`src/rtl/reg_datapath_if.sv`:
```
// Operation request, register-file load/read port and status for reg_datapath.
interface reg_datapath_if #(
  parameter int WIDTH = 32,
  parameter int AW    = 4
);
  logic             start;
  logic [3:0]       op;
  logic [AW-1:0]    ra;
  logic [AW-1:0]    rb;
  logic [AW-1:0]    rc;
  logic             ld_en;
  logic [AW-1:0]    ld_addr;
  logic [WIDTH-1:0] ld_data;
  logic [AW-1:0]    rd_addr;
  logic [WIDTH-1:0] rd_data;
  logic             busy;
  logic             done;
  logic             err;
  logic [WIDTH-1:0] hi;
  logic [WIDTH-1:0] lo;

  modport master (
    output start, op, ra, rb, rc, ld_en, ld_addr, ld_data, rd_addr,
    input  rd_data, busy, done, err, hi, lo
  );

  modport slave (
    input  start, op, ra, rb, rc, ld_en, ld_addr, ld_data, rd_addr,
    output rd_data, busy, done, err, hi, lo
  );
endinterface

```
`src/rtl/reg_datapath.sv`:
```
// Single-bus register datapath: three-step sequencer moving R[rb] -> Ry,
// alu(Ry, R[rc]) -> Z, Zlo -> R[ra] over one shared internal bus.
//
// state  | meaning
// IDLE   | waiting; external loads accepted, start begins an operation
// T1     | bus = R[rb], Ry loaded
// T2     | bus = R[rc], Z loaded from the ALU
// T3     | bus = Zlo, written back to R[ra] (and HI/LO for MUL)
module reg_datapath #(
  parameter int WIDTH = 32,
  parameter int NREGS = 16
) (
  input  logic           clock,
  input  logic           clear,
  reg_datapath_if.slave  dp
);
  localparam int AW = $clog2(NREGS);
  localparam int SW = $clog2(WIDTH);

  localparam logic [1:0] S_IDLE = 2'd0;
  localparam logic [1:0] S_T1   = 2'd1;
  localparam logic [1:0] S_T2   = 2'd2;
  localparam logic [1:0] S_T3   = 2'd3;

  localparam logic [3:0] OP_ADD = 4'd0;
  localparam logic [3:0] OP_SUB = 4'd1;
  localparam logic [3:0] OP_AND = 4'd2;
  localparam logic [3:0] OP_OR  = 4'd3;
  localparam logic [3:0] OP_SHL = 4'd4;
  localparam logic [3:0] OP_SHR = 4'd5;
  localparam logic [3:0] OP_NOT = 4'd6;
  localparam logic [3:0] OP_MUL = 4'd7;

  logic [WIDTH-1:0]   regs_q [NREGS];
  logic [WIDTH-1:0]   regs_d [NREGS];
  logic [1:0]         state_q, state_d;
  logic [3:0]         op_q, op_d;
  logic [AW-1:0]      ra_q, ra_d;
  logic [AW-1:0]      rb_q, rb_d;
  logic [AW-1:0]      rc_q, rc_d;
  logic [WIDTH-1:0]   ry_q, ry_d;
  logic [2*WIDTH-1:0] z_q, z_d;
  logic [WIDTH-1:0]   hi_q, hi_d;
  logic [WIDTH-1:0]   lo_q, lo_d;
  logic               done_q, done_d;
  logic               err_q, err_d;

  logic [WIDTH-1:0]   ibus;
  logic [2*WIDTH-1:0] alu_z;
  logic               alu_ill;
  logic [SW-1:0]      shamt;
  logic [2*WIDTH-1:0] mul_a;
  logic [2*WIDTH-1:0] mul_b;

  // Exactly one source drives the shared bus in each state.
  always_comb begin
    ibus = '0;
    case (state_q)
      S_T1:    ibus = regs_q[rb_q];
      S_T2:    ibus = regs_q[rc_q];
      S_T3:    ibus = z_q[WIDTH-1:0];
      default: ibus = '0;
    endcase
  end

  assign shamt = ibus[SW-1:0];
  assign mul_a = {{WIDTH{1'b0}}, ry_q};
  assign mul_b = {{WIDTH{1'b0}}, ibus};

  always_comb begin
    alu_z   = '0;
    alu_ill = 1'b0;
    case (op_q)
      OP_ADD:  alu_z = {{WIDTH{1'b0}}, ry_q + ibus};
      OP_SUB:  alu_z = {{WIDTH{1'b0}}, ry_q - ibus};
      OP_AND:  alu_z = {{WIDTH{1'b0}}, ry_q & ibus};
      OP_OR:   alu_z = {{WIDTH{1'b0}}, ry_q | ibus};
      OP_SHL:  alu_z = {{WIDTH{1'b0}}, ry_q << shamt};
      OP_SHR:  alu_z = {{WIDTH{1'b0}}, ry_q >> shamt};
      OP_NOT:  alu_z = {{WIDTH{1'b0}}, ~ry_q};
      OP_MUL:  alu_z = mul_a * mul_b;
      default: alu_ill = 1'b1;
    endcase
  end

  always_comb begin
    state_d = state_q;
    op_d    = op_q;
    ra_d    = ra_q;
    rb_d    = rb_q;
    rc_d    = rc_q;
    ry_d    = ry_q;
    z_d     = z_q;
    hi_d    = hi_q;
    lo_d    = lo_q;
    regs_d  = regs_q;
    done_d  = 1'b0;
    err_d   = 1'b0;
    case (state_q)
      S_IDLE: begin
        if (dp.ld_en) regs_d[dp.ld_addr] = dp.ld_data;
        if (dp.start) begin
          op_d    = dp.op;
          ra_d    = dp.ra;
          rb_d    = dp.rb;
          rc_d    = dp.rc;
          state_d = S_T1;
        end
      end
      S_T1: begin
        ry_d    = ibus;
        state_d = S_T2;
      end
      S_T2: begin
        z_d     = alu_z;
        done_d  = 1'b1;
        err_d   = alu_ill;
        state_d = S_T3;
      end
      default: begin
        regs_d[ra_q] = ibus;
        if (op_q == OP_MUL) begin
          hi_d = z_q[2*WIDTH-1:WIDTH];
          lo_d = ibus;
        end
        // The done cycle also accepts the next request for back-to-back issue.
        if (dp.start) begin
          op_d    = dp.op;
          ra_d    = dp.ra;
          rb_d    = dp.rb;
          rc_d    = dp.rc;
          state_d = S_T1;
        end else begin
          state_d = S_IDLE;
        end
      end
    endcase
  end

  always_ff @(posedge clock) begin
    if (!clear) begin
      for (int i = 0; i < NREGS; i++) regs_q[i] <= '0;
      state_q <= S_IDLE;
      op_q    <= '0;
      ra_q    <= '0;
      rb_q    <= '0;
      rc_q    <= '0;
      ry_q    <= '0;
      z_q     <= '0;
      hi_q    <= '0;
      lo_q    <= '0;
      done_q  <= 1'b0;
      err_q   <= 1'b0;
    end else begin
      for (int i = 0; i < NREGS; i++) regs_q[i] <= regs_d[i];
      state_q <= state_d;
      op_q    <= op_d;
      ra_q    <= ra_d;
      rb_q    <= rb_d;
      rc_q    <= rc_d;
      ry_q    <= ry_d;
      z_q     <= z_d;
      hi_q    <= hi_d;
      lo_q    <= lo_d;
      done_q  <= done_d;
      err_q   <= err_d;
    end
  end

  assign dp.rd_data = regs_q[dp.rd_addr];
  assign dp.busy    = (state_q != S_IDLE);
  assign dp.done    = done_q;
  assign dp.err     = err_q;
  assign dp.hi      = hi_q;
  assign dp.lo      = lo_q;
endmodule
```
`src/flat_wrapper.sv`:
```
// flat-port wrapper written by rule: the top's interface ports become plain ports
module reg_datapath_flat 
#(
  parameter int WIDTH = 32,
  parameter int NREGS = 16
)
  (clock, clear, dp_start, dp_op, dp_ra, dp_rb, dp_rc, dp_ld_en, dp_ld_addr, dp_ld_data, dp_rd_addr, dp_rd_data, dp_busy, dp_done, dp_err, dp_hi, dp_lo);
  reg_datapath_if #(.WIDTH(WIDTH)) dp_i ();
  input  logic clock;
  input  logic clear;
  input wire logic [$bits(dp_i.start)-1:0] dp_start;
  input wire logic [$bits(dp_i.op)-1:0] dp_op;
  input wire logic [$bits(dp_i.ra)-1:0] dp_ra;
  input wire logic [$bits(dp_i.rb)-1:0] dp_rb;
  input wire logic [$bits(dp_i.rc)-1:0] dp_rc;
  input wire logic [$bits(dp_i.ld_en)-1:0] dp_ld_en;
  input wire logic [$bits(dp_i.ld_addr)-1:0] dp_ld_addr;
  input wire logic [$bits(dp_i.ld_data)-1:0] dp_ld_data;
  input wire logic [$bits(dp_i.rd_addr)-1:0] dp_rd_addr;
  output wire logic [$bits(dp_i.rd_data)-1:0] dp_rd_data;
  output wire logic [$bits(dp_i.busy)-1:0] dp_busy;
  output wire logic [$bits(dp_i.done)-1:0] dp_done;
  output wire logic [$bits(dp_i.err)-1:0] dp_err;
  output wire logic [$bits(dp_i.hi)-1:0] dp_hi;
  output wire logic [$bits(dp_i.lo)-1:0] dp_lo;
  assign dp_i.start = dp_start;
  assign dp_i.op = dp_op;
  assign dp_i.ra = dp_ra;
  assign dp_i.rb = dp_rb;
  assign dp_i.rc = dp_rc;
  assign dp_i.ld_en = dp_ld_en;
  assign dp_i.ld_addr = dp_ld_addr;
  assign dp_i.ld_data = dp_ld_data;
  assign dp_i.rd_addr = dp_rd_addr;
  assign dp_rd_data = dp_i.rd_data;
  assign dp_busy = dp_i.busy;
  assign dp_done = dp_i.done;
  assign dp_err = dp_i.err;
  assign dp_hi = dp_i.hi;
  assign dp_lo = dp_i.lo;
  reg_datapath #(.WIDTH(WIDTH), .NREGS(NREGS)) u_core (.clock(clock), .clear(clear), .dp(dp_i));
endmodule
```
`config.mk`:
```
export PLATFORM = ihp-sg13g2
export DESIGN_NAME = reg_datapath_flat
export DESIGN_NICKNAME = d
export VERILOG_FILES = /design/src/rtl/reg_datapath_if.sv /design/src/rtl/reg_datapath.sv /design/src/flat_wrapper.sv
export SDC_FILE = /design/constraint.sdc
export NUM_CORES = 2
export LEC_CHECK = 0
export ABC_AREA = 1
export BUFFER_PORTS_ARGS = -buffer_cell sg13g2_buf_2
export CORE_MARGIN = 24
export CORE_UTILIZATION = 55
export DETAILED_ROUTE_END_ITERATION = 16
export GPL_TIMING_DRIVEN = 0
export PLACE_DENSITY_LB_ADDON = 0.05
export SLEW_MARGIN = 40
export SYNTH_ARGS = -nofsm -noshare
export SYNTH_HDL_FRONTEND = slang
export SYNTH_SLANG_ARGS = --single-unit
```
`constraint.sdc`:
```
create_clock -name clock -period 6.5 [get_ports clock]
set_input_delay 1.3 -clock clock [delete_from_list [all_inputs] [get_ports clock]]
set_output_delay 1.3 -clock clock [all_outputs]
set_load 0.01 [all_outputs]
```
---- Word-level counts from Yosys, hierarchy flattened ----
Cells that the tools add are included.
operators by class
  add/subtract/negate cells ............... 2
  multiply operators ...................... 1
  magnitude comparators ................... 7
  equal/unequal tests ..................... 12
  shift operators ......................... 2
  multiplexer cells ....................... 24
  bitwise logic cells ..................... 10
  reduce and logical (&&, ||, !) cells .... 12
operators with widths
  operator                                             count
  bitwise mux 512 bit                                  2
  case mux 512 bit (2 select lines)                    1
  2-to-1 mux 512 bit                                   1
  case mux 64 bit (8 select lines)                     1
  binary-select mux 32 bit (select 4 bit)              3
  demux 32 bit (select 4 bit)                          2
  2-to-1 mux 32 bit                                    8
  case mux 32 bit (3 select lines)                     1
  multiplier 32 x 32 -> 64 bit                         1
  adder 32 bit                                         1
  AND 32 bit                                           1
  inverter 32 bit                                      1
  bitwise OR 32 bit                                    1
  << shifter 32 x 5 -> 32 bit                          1
  right shift 32 x 5 -> 32 bit                         1
  subtractor 32 bit                                    1
  >= comparator 5 bit (second input constant)          5
  inverter 4 -> 5 bit                                  5
  == test 4 x 3 -> 1 bit (second input constant)       4
  < comparator 5 x 1 -> 1 bit (second input constant)  2
  == test 4 x 2 -> 1 bit (second input constant)       2
  AND reduction 2 bit                                  4
  OR reduction 8 bit                                   1
  case mux 2 bit (3 select lines)                      1
  13 further kinds                                     19
word-level totals
  flip-flop bits (word level) ............. 692
  input bits .............................. 60
  output and inout port bits .............. 99
  logic and storage cells ................. 97

---- Longest topological paths before layout ----
  depth after elaboration ................. 8
  mapped depth ............................ 89

---- Worst setup path before layout ----
OpenSTA, ideal clock, no wires.
  path kind ............................... register to register
  start point ............................. register u_core.rb_q[2]
  end point ............................... register u_core.z_q[59]
  setup time .............................. 0.120 ns
  data arrival time ....................... 5.795 ns
  data required time ...................... 6.380 ns
  setup slack ............................. 0.585 ns
  stages on the path, launching flop included .. 71
  buffers on the path ..................... 18
  clock period less this slack ............ 5.915 ns
  path through ............................ dfrbpq_1 > buf_16 > buf_16 > buf_16 > buf_16 > buf_16 > buf_16 > buf_16 > buf_16 > buf_16 > buf_16 > buf_16 > buf_16 > buf_16 > buf_8 > buf_16 > a21oi_2 > o21ai_1 > [... 35 more ...] > nand2_2 > nand2_2 > nand2_2 > nand2_2 > nand2_2 > nand2_2 > nand2_2 > nand2_2 > nand2_2 > nand2_2 > nand2_2 > nand2_2 > nand2_2 > nand2_2 > nand2_2 > nand2b_2 > nand3_1 > a21oi_2
on the way
  longest elaborated chain between the ends .. 7
RTL lines
  what                                                  RTL line             text
  start: declaration                                    reg_datapath.sv:39   logic [AW-1:0] rb_q, rb_d;
  start signal: assignment                              reg_datapath.sv:159  rb_q <= rb_d;
  inverter 4 -> 5 bit (not written as such)             reg_datapath.sv:59   S_T1: ibus = regs_q[rb_q];
  binary-select mux 32 bit (select 4 bit)               reg_datapath.sv:59
  2-to-1 mux 32 bit (not written as such) (2 in a row)  reg_datapath.sv:59
  case mux 32 bit (3 select lines)                      reg_datapath.sv:58   case (state_q)
  multiplier 32 x 32 -> 64 bit                          reg_datapath.sv:81   OP_MUL: alu_z = mul_a * mul_b;
  case mux 64 bit (8 select lines)                      reg_datapath.sv:73   case (op_q)
  end signal: assignment                                reg_datapath.sv:162  z_q <= z_d;
  end: declaration                                      reg_datapath.sv:42   logic [2*WIDTH-1:0] z_q, z_d;
No other way between the ends. The select of a mux whose other input is x is not followed.
A chain may end at the register's enable or synchronous reset.

---- Worst setup path in the final report ----
  start point ............................. register u_core.state_q[1]
  end point ............................... register u_core.z_q[34]
on the way
  longest elaborated chain between the ends .. 4
  elaborated cells between the ends (all ways) .. 6
  classes of those cells .................. mul: 1; eq/ne: 3; mux: 2
RTL lines
  what                                   RTL line             text
  start: declaration                     reg_datapath.sv:36   logic [1:0] state_q, state_d;
  start signal: assignment               reg_datapath.sv:156  state_q <= state_d;
  == test 2 bit (tied with other cells)  reg_datapath.sv:58
  case mux 32 bit (3 select lines)       reg_datapath.sv:58
  multiplier 32 x 32 -> 64 bit           reg_datapath.sv:81
  case mux 64 bit (8 select lines)       reg_datapath.sv:73
Several ways; a longest one is shown, not always the timed one.

==> Flow_metrics.wiki <==
{| class="wikitable"
! Metric !! Value
|-
| Maximum buffer depth of the clock tree || 3
|-
| Critical path startpoint category || flip-flop
|-
| Setup repair after global routing missed its margin || true
|-
| Maximum level of the CTS H-tree || 4
|-
| Fin. max-slew vios || 0
|-
| Critical path's largest stage delay || between 0.4 and 0.5 ns
|-
| Clock-pin transition on the worst setup and hold timing paths || 0.03 ns
|-
| Average footprint of a synthesized cell || 11.5 µm²
|-
| Hold Fails Final Rpt || 0
|-
| Path class of the lowest-slack min-delay path || reg2reg
|-
| Unique cell type count in the Yosys netlist || 39
|-
| Outcome || finished, violations left
|-
| Number of vias in the routed layout || 133000
|-
| Number of DRC markers after the initial detailed-route iteration || around 24000
|-
| Setup slack of the most critical reg-to-reg path || -2.11 ns
|-
| Crit Reg-Reg Startpoint || u_core.state_q[1]$_SDFFE_PN0P_
|-
| Achievable frequency || 0.116 GHz
|-
| Relative max-transition margin || 64.3%
|-
| DR WL/cell || between 40 and 50 µm
|-
| Seq/Total Area, Yosys || 20.2%
|-
| Number of antenna violations at the first check in global routing || 6
|-
| # hold bufs at CTS || 0
|-
| Later-pin clock latency in the skew report || 0.39 ns
|-
| Residual DRC count || 0
|-
| Worst EP arrival || 8.86 ns
|-
| CP Max Fanout || 8
|-
| Routability-driven placement congestion ratio || 0.758
|-
| Final setup violating endpoints || 42
|-
| First-pass GRT wire length || 1090 mm
|-
| Final core utilization || between 60% and 70%
|-
| Worst setup startpoint || u_core.state_q[1]$_SDFFE_PN0P_
|-
| Die Area || 361000 µm²
|-
| Classification of the worst setup path || reg2reg
|-
| Vias per std cell || a little under 8
|-
| Synth Register Bits || 692
|-
| Reg-to-Reg End || u_core.z_q[34]$_SDFFE_PN0P_
|-
| MaxCap Viol Count || 0
|-
| Tapcell count || 0
|-
| Post-synthesis to final-layout area growth || 16.8%
|-
| Net total in the final layout || around 17000
|-
| Post-route setup slack || -2.11 ns
|-
| Leading post-synthesis cells by cell area || sg13g2_dfrbpq_1 20%, sg13g2_xor2_1 11%, sg13g2_nand2_1 10%, sg13g2_a21oi_1 8.5%, sg13g2_nor2_1 6.0%
|-
| Actual transition at the worst max-transition pin || 0.895 ns
|-
| Core area || approximately 300000 µm²
|-
| Library cell occupying the most area in the post-synthesis netlist || sg13g2_dfrbpq_1
|-
| Cell area after technology mapping || 168000 µm²
|-
| Wire length after detailed routing || 850 mm
|-
| Data required time of the worst path || 6.74 ns
|-
| Die height || roughly 600 µm
|-
| Cell area power density || 88.3 nW/µm²
|-
| Reg2reg path depth || 62
|-
| Clock tree from TritonCTS || built
|-
| Critical path's most frequent cell || sg13g2_buf_1
|-
| Violated checks || fanout limit, setup timing
|-
| Cell count after synthesis || 14600
|-
| Synth warn || 1
|-
| Sink count of the clock tree || 692
|-
| Detail Placement HPWL || 692 mm
|-
| CTS Buf Count || about 100
|-
| Crit path capture || u_core.z_q[34]$_SDFFE_PN0P_
|-
| Share of layout cells above drive strength 1 || between 8 and 9%
|-
| Effective utilization at floorplan || 55.5%
|-
| Worst hold slack || 0.291 ns
|-
| Maximum number of pins on one net before global-route repair || 17
|-
| Port Buffers || roughly 150
|-
| Final critical path time including I/O delays and setup || 8.61 ns
|-
| Horizontal die dimension || 601 µm
|-
| Static Leakage || 7.66 µW
|-
| Fin Clk Skew || between 0.02 and 0.03 ns
|-
| Total power || 17400 µW
|-
| Most used flip-flop cell after synthesis || sg13g2_dfrbpq_1
|-
| Cell with the biggest individual delay on the critical path || sg13g2_buf_1
|-
| Antenna Nets Post-Route || 0
|-
| Number of global-route vias before repair || approximately 110k
|-
| Clock root buffer || sg13g2_buf_16
|-
| Top-level port count || roughly 160
|-
| Yosys top cell area share || between 20% and 30%
|-
| Final-layout fill cell count || 16800
|-
| Share of the clock period used by the worst path || 133%
|-
| Site row count || 145
|-
| Worst voltage drop across the vdd grid || about 5.6 mV
|-
| Pins over their fanout limit || 5
|-
| Element type at the critical path end || flip-flop
|-
| Router iterations before antenna repair || 17
|-
| Global-route total usage across every layer || 28.6%
|-
| Overflow left after global routing || 0
|}
-- cell families (layout without fill, tap and decap cells) --
logic type | count (synthesis) | in the layout | share of synthesized area, %
flops | 692 | 692 | 20.2
compound gates | 3383 | 3383 | 20.8
mux | 42 | 42 | 0.453
xor+xnor | 1868 | 1868 | 16.1
other cells | 1 | 708 | 0.00431
simple gates | 6264 | 6264 | 30.0
buf+inv | 2319 | 4172 | 12.4
-- repair_timing --
item / CTS / global route
gates resized for setup: 433 / 423
pin swaps: 153 / 376
hold endpoints to repair: 0 / 0
setup endpoints to repair: 404 / 54
setup buffers: 259 / 362
-- routing by layer --
layer | routed length [µm] | track usage (%) | share of wire [%] | up-vias
Metal5 | 65100 | 3.76 | 7.7 | -
Metal4 | 219000 | 20.0 | 26 | 6297
Metal3 | 289000 | 38.7 | 34 | 15400
Metal2 | 277000 | 54.7 | 33 | 58800
Metal1 | - | - | - | 52800
-- cells in the final DEF (no fill, tap or decap), types with 42 or more instances in the layout --
| master | synthesis | layout |
|---|---|---|
| sg13g2_a22oi_1 | 50 | 50 |
| sg13g2_nor2_2 | 23 | 88 |
| sg13g2_nand2b_1 | 261 | 255 |
| sg13g2_buf_2 | 90 | 361 |
| sg13g2_tiehi | 1 | 692 |
| sg13g2_inv_1 | 893 | 879 |
| sg13g2_a221oi_1 | 532 | 532 |
| sg13g2_a21oi_2 | 21 | 96 |
| sg13g2_a21oi_1 | 1571 | 1496 |
| sg13g2_o21ai_1 | 871 | 871 |
| sg13g2_xnor2_1 | 634 | 634 |
| sg13g2_nand3_1 | 995 | 995 |
| sg13g2_buf_1 | 1006 | 2296 |
| sg13g2_nor2b_1 | 431 | 413 |
| sg13g2_nand2_1 | 2416 | 2345 |
| sg13g2_buf_4 | 86 | 150 |
| sg13g2_nand2_2 | 121 | 192 |
| sg13g2_nor2_1 | 1384 | 1319 |
| sg13g2_nor3_1 | 190 | 189 |
| sg13g2_buf_8 | 134 | 181 |
| sg13g2_dfrbpq_1 | 692 | 689 |
| sg13g2_a21o_1 | 338 | 336 |
| sg13g2_buf_16 | 69 | 249 |
| sg13g2_nand4_1 | 46 | 46 |
| sg13g2_mux2_1 | 42 | 42 |
| sg13g2_xor2_1 | 1234 | 1234 |
| sg13g2_and2_1 | 320 | 320 |
-- Yosys cell counts, types with 86 or more instances --
cell,n
sg13g2_dfrbpq_1,692
sg13g2_nand2_2,121
sg13g2_buf_2,90
sg13g2_a221oi_1,532
sg13g2_a21oi_1,1571
sg13g2_nor2b_1,431
sg13g2_nor3_1,190
sg13g2_nand2b_1,261
sg13g2_buf_8,134
sg13g2_nor2_1,1384
sg13g2_nand3_1,995
sg13g2_and2_1,320
sg13g2_buf_4,86
sg13g2_nand2_1,2416
sg13g2_inv_1,893
sg13g2_xor2_1,1234
sg13g2_o21ai_1,871
sg13g2_buf_1,1006
sg13g2_xnor2_1,634
sg13g2_a21o_1,338
-- metrics by stage --
stage               std cells  setup TNS, ns  instance area, µm²  setup slack, ns
global route            17100         -68.10              196000            -2.30
CTS                     16800         -58.94              191000            -1.90
floorplan               15300              0              173000            0.585
finish                  17100         -59.79              196000            -2.11
detailed placement      16400        -782.36              182000            -6.44
global placement        15400         -41.28              175000            -1.67
-- report_power, final --
| group | internal, µW | switching [µW] |
|---|---|---|
| Sequential | 6210 | 138 |
| Clock | 2540 | 1560 |
| Combinational | 2260 | 4640 |
-- sequential cells by signal, summed over array words and instances, names as in the netlist --
| signal | count |
|---|---|
| u_core.dp.done | 1 |
| u_core.ra_q | 4 |
| u_core.regs_q | 512 |
| u_core.z_q | 64 |
| u_core.state_q | 2 |
| u_core.dp.err | 1 |
| u_core.rb_q | 4 |
| u_core.dp.lo | 32 |
| u_core.dp.hi | 32 |
| u_core.rc_q | 4 |
| u_core.op_q | 4 |
| u_core.ry_q | 32 |
-- area by class of cell --
class | count | area (µm²) | area share, %
clock inverter | 1 | 5.44 | 0.00277
antenna | 16 | 87.1 | 0.0443
sequential | 692 | 33900 | 17.3
clock buffer | 114 | 5150 | 2.62
timing repair buffer | 1741 | 16600 | 8.44
inverter | 934 | 5340 | 2.72
tie | 692 | 5020 | 2.56
buffer | 1382 | 15900 | 8.12
multi-input combinational | 11600 | 114000 | 58.2
-- worst min path at each step --
stage,start,endpoint,slack (ns),cells after the start
detailed placement,u_core.z_q[47]$_SDFFE_PN0P_,u_core.dp.hi[15]$_SDFFE_PN0P_,0.29,2
global route,u_core.z_q[50]$_SDFFE_PN0P_,u_core.dp.hi[18]$_SDFFE_PN0P_,0.31,2
floorplan,u_core.z_q[32]$_SDFFE_PN0P_,u_core.dp.hi[0]$_SDFFE_PN0P_,0.27,2
global placement,u_core.z_q[56]$_SDFFE_PN0P_,u_core.dp.hi[24]$_SDFFE_PN0P_,0.28,2
finish,u_core.z_q[59]$_SDFFE_PN0P_,u_core.dp.hi[27]$_SDFFE_PN0P_,0.29,2
CTS,u_core.z_q[56]$_SDFFE_PN0P_,u_core.dp.hi[24]$_SDFFE_PN0P_,0.29,2
-- critical path: cells and delay by family, from the launching register on --
kind | cells | cell delay (ns)
and+or+nand+nor | 14 | 1.70
xor gates and xnor gates | 14 | 2.41
buffers and inverters | 32 | 3.99
DFF | 1 | 0.17
AOI/OAI and AO/OA | 2 | 0.20
Power figures use the tool's default switching activity.
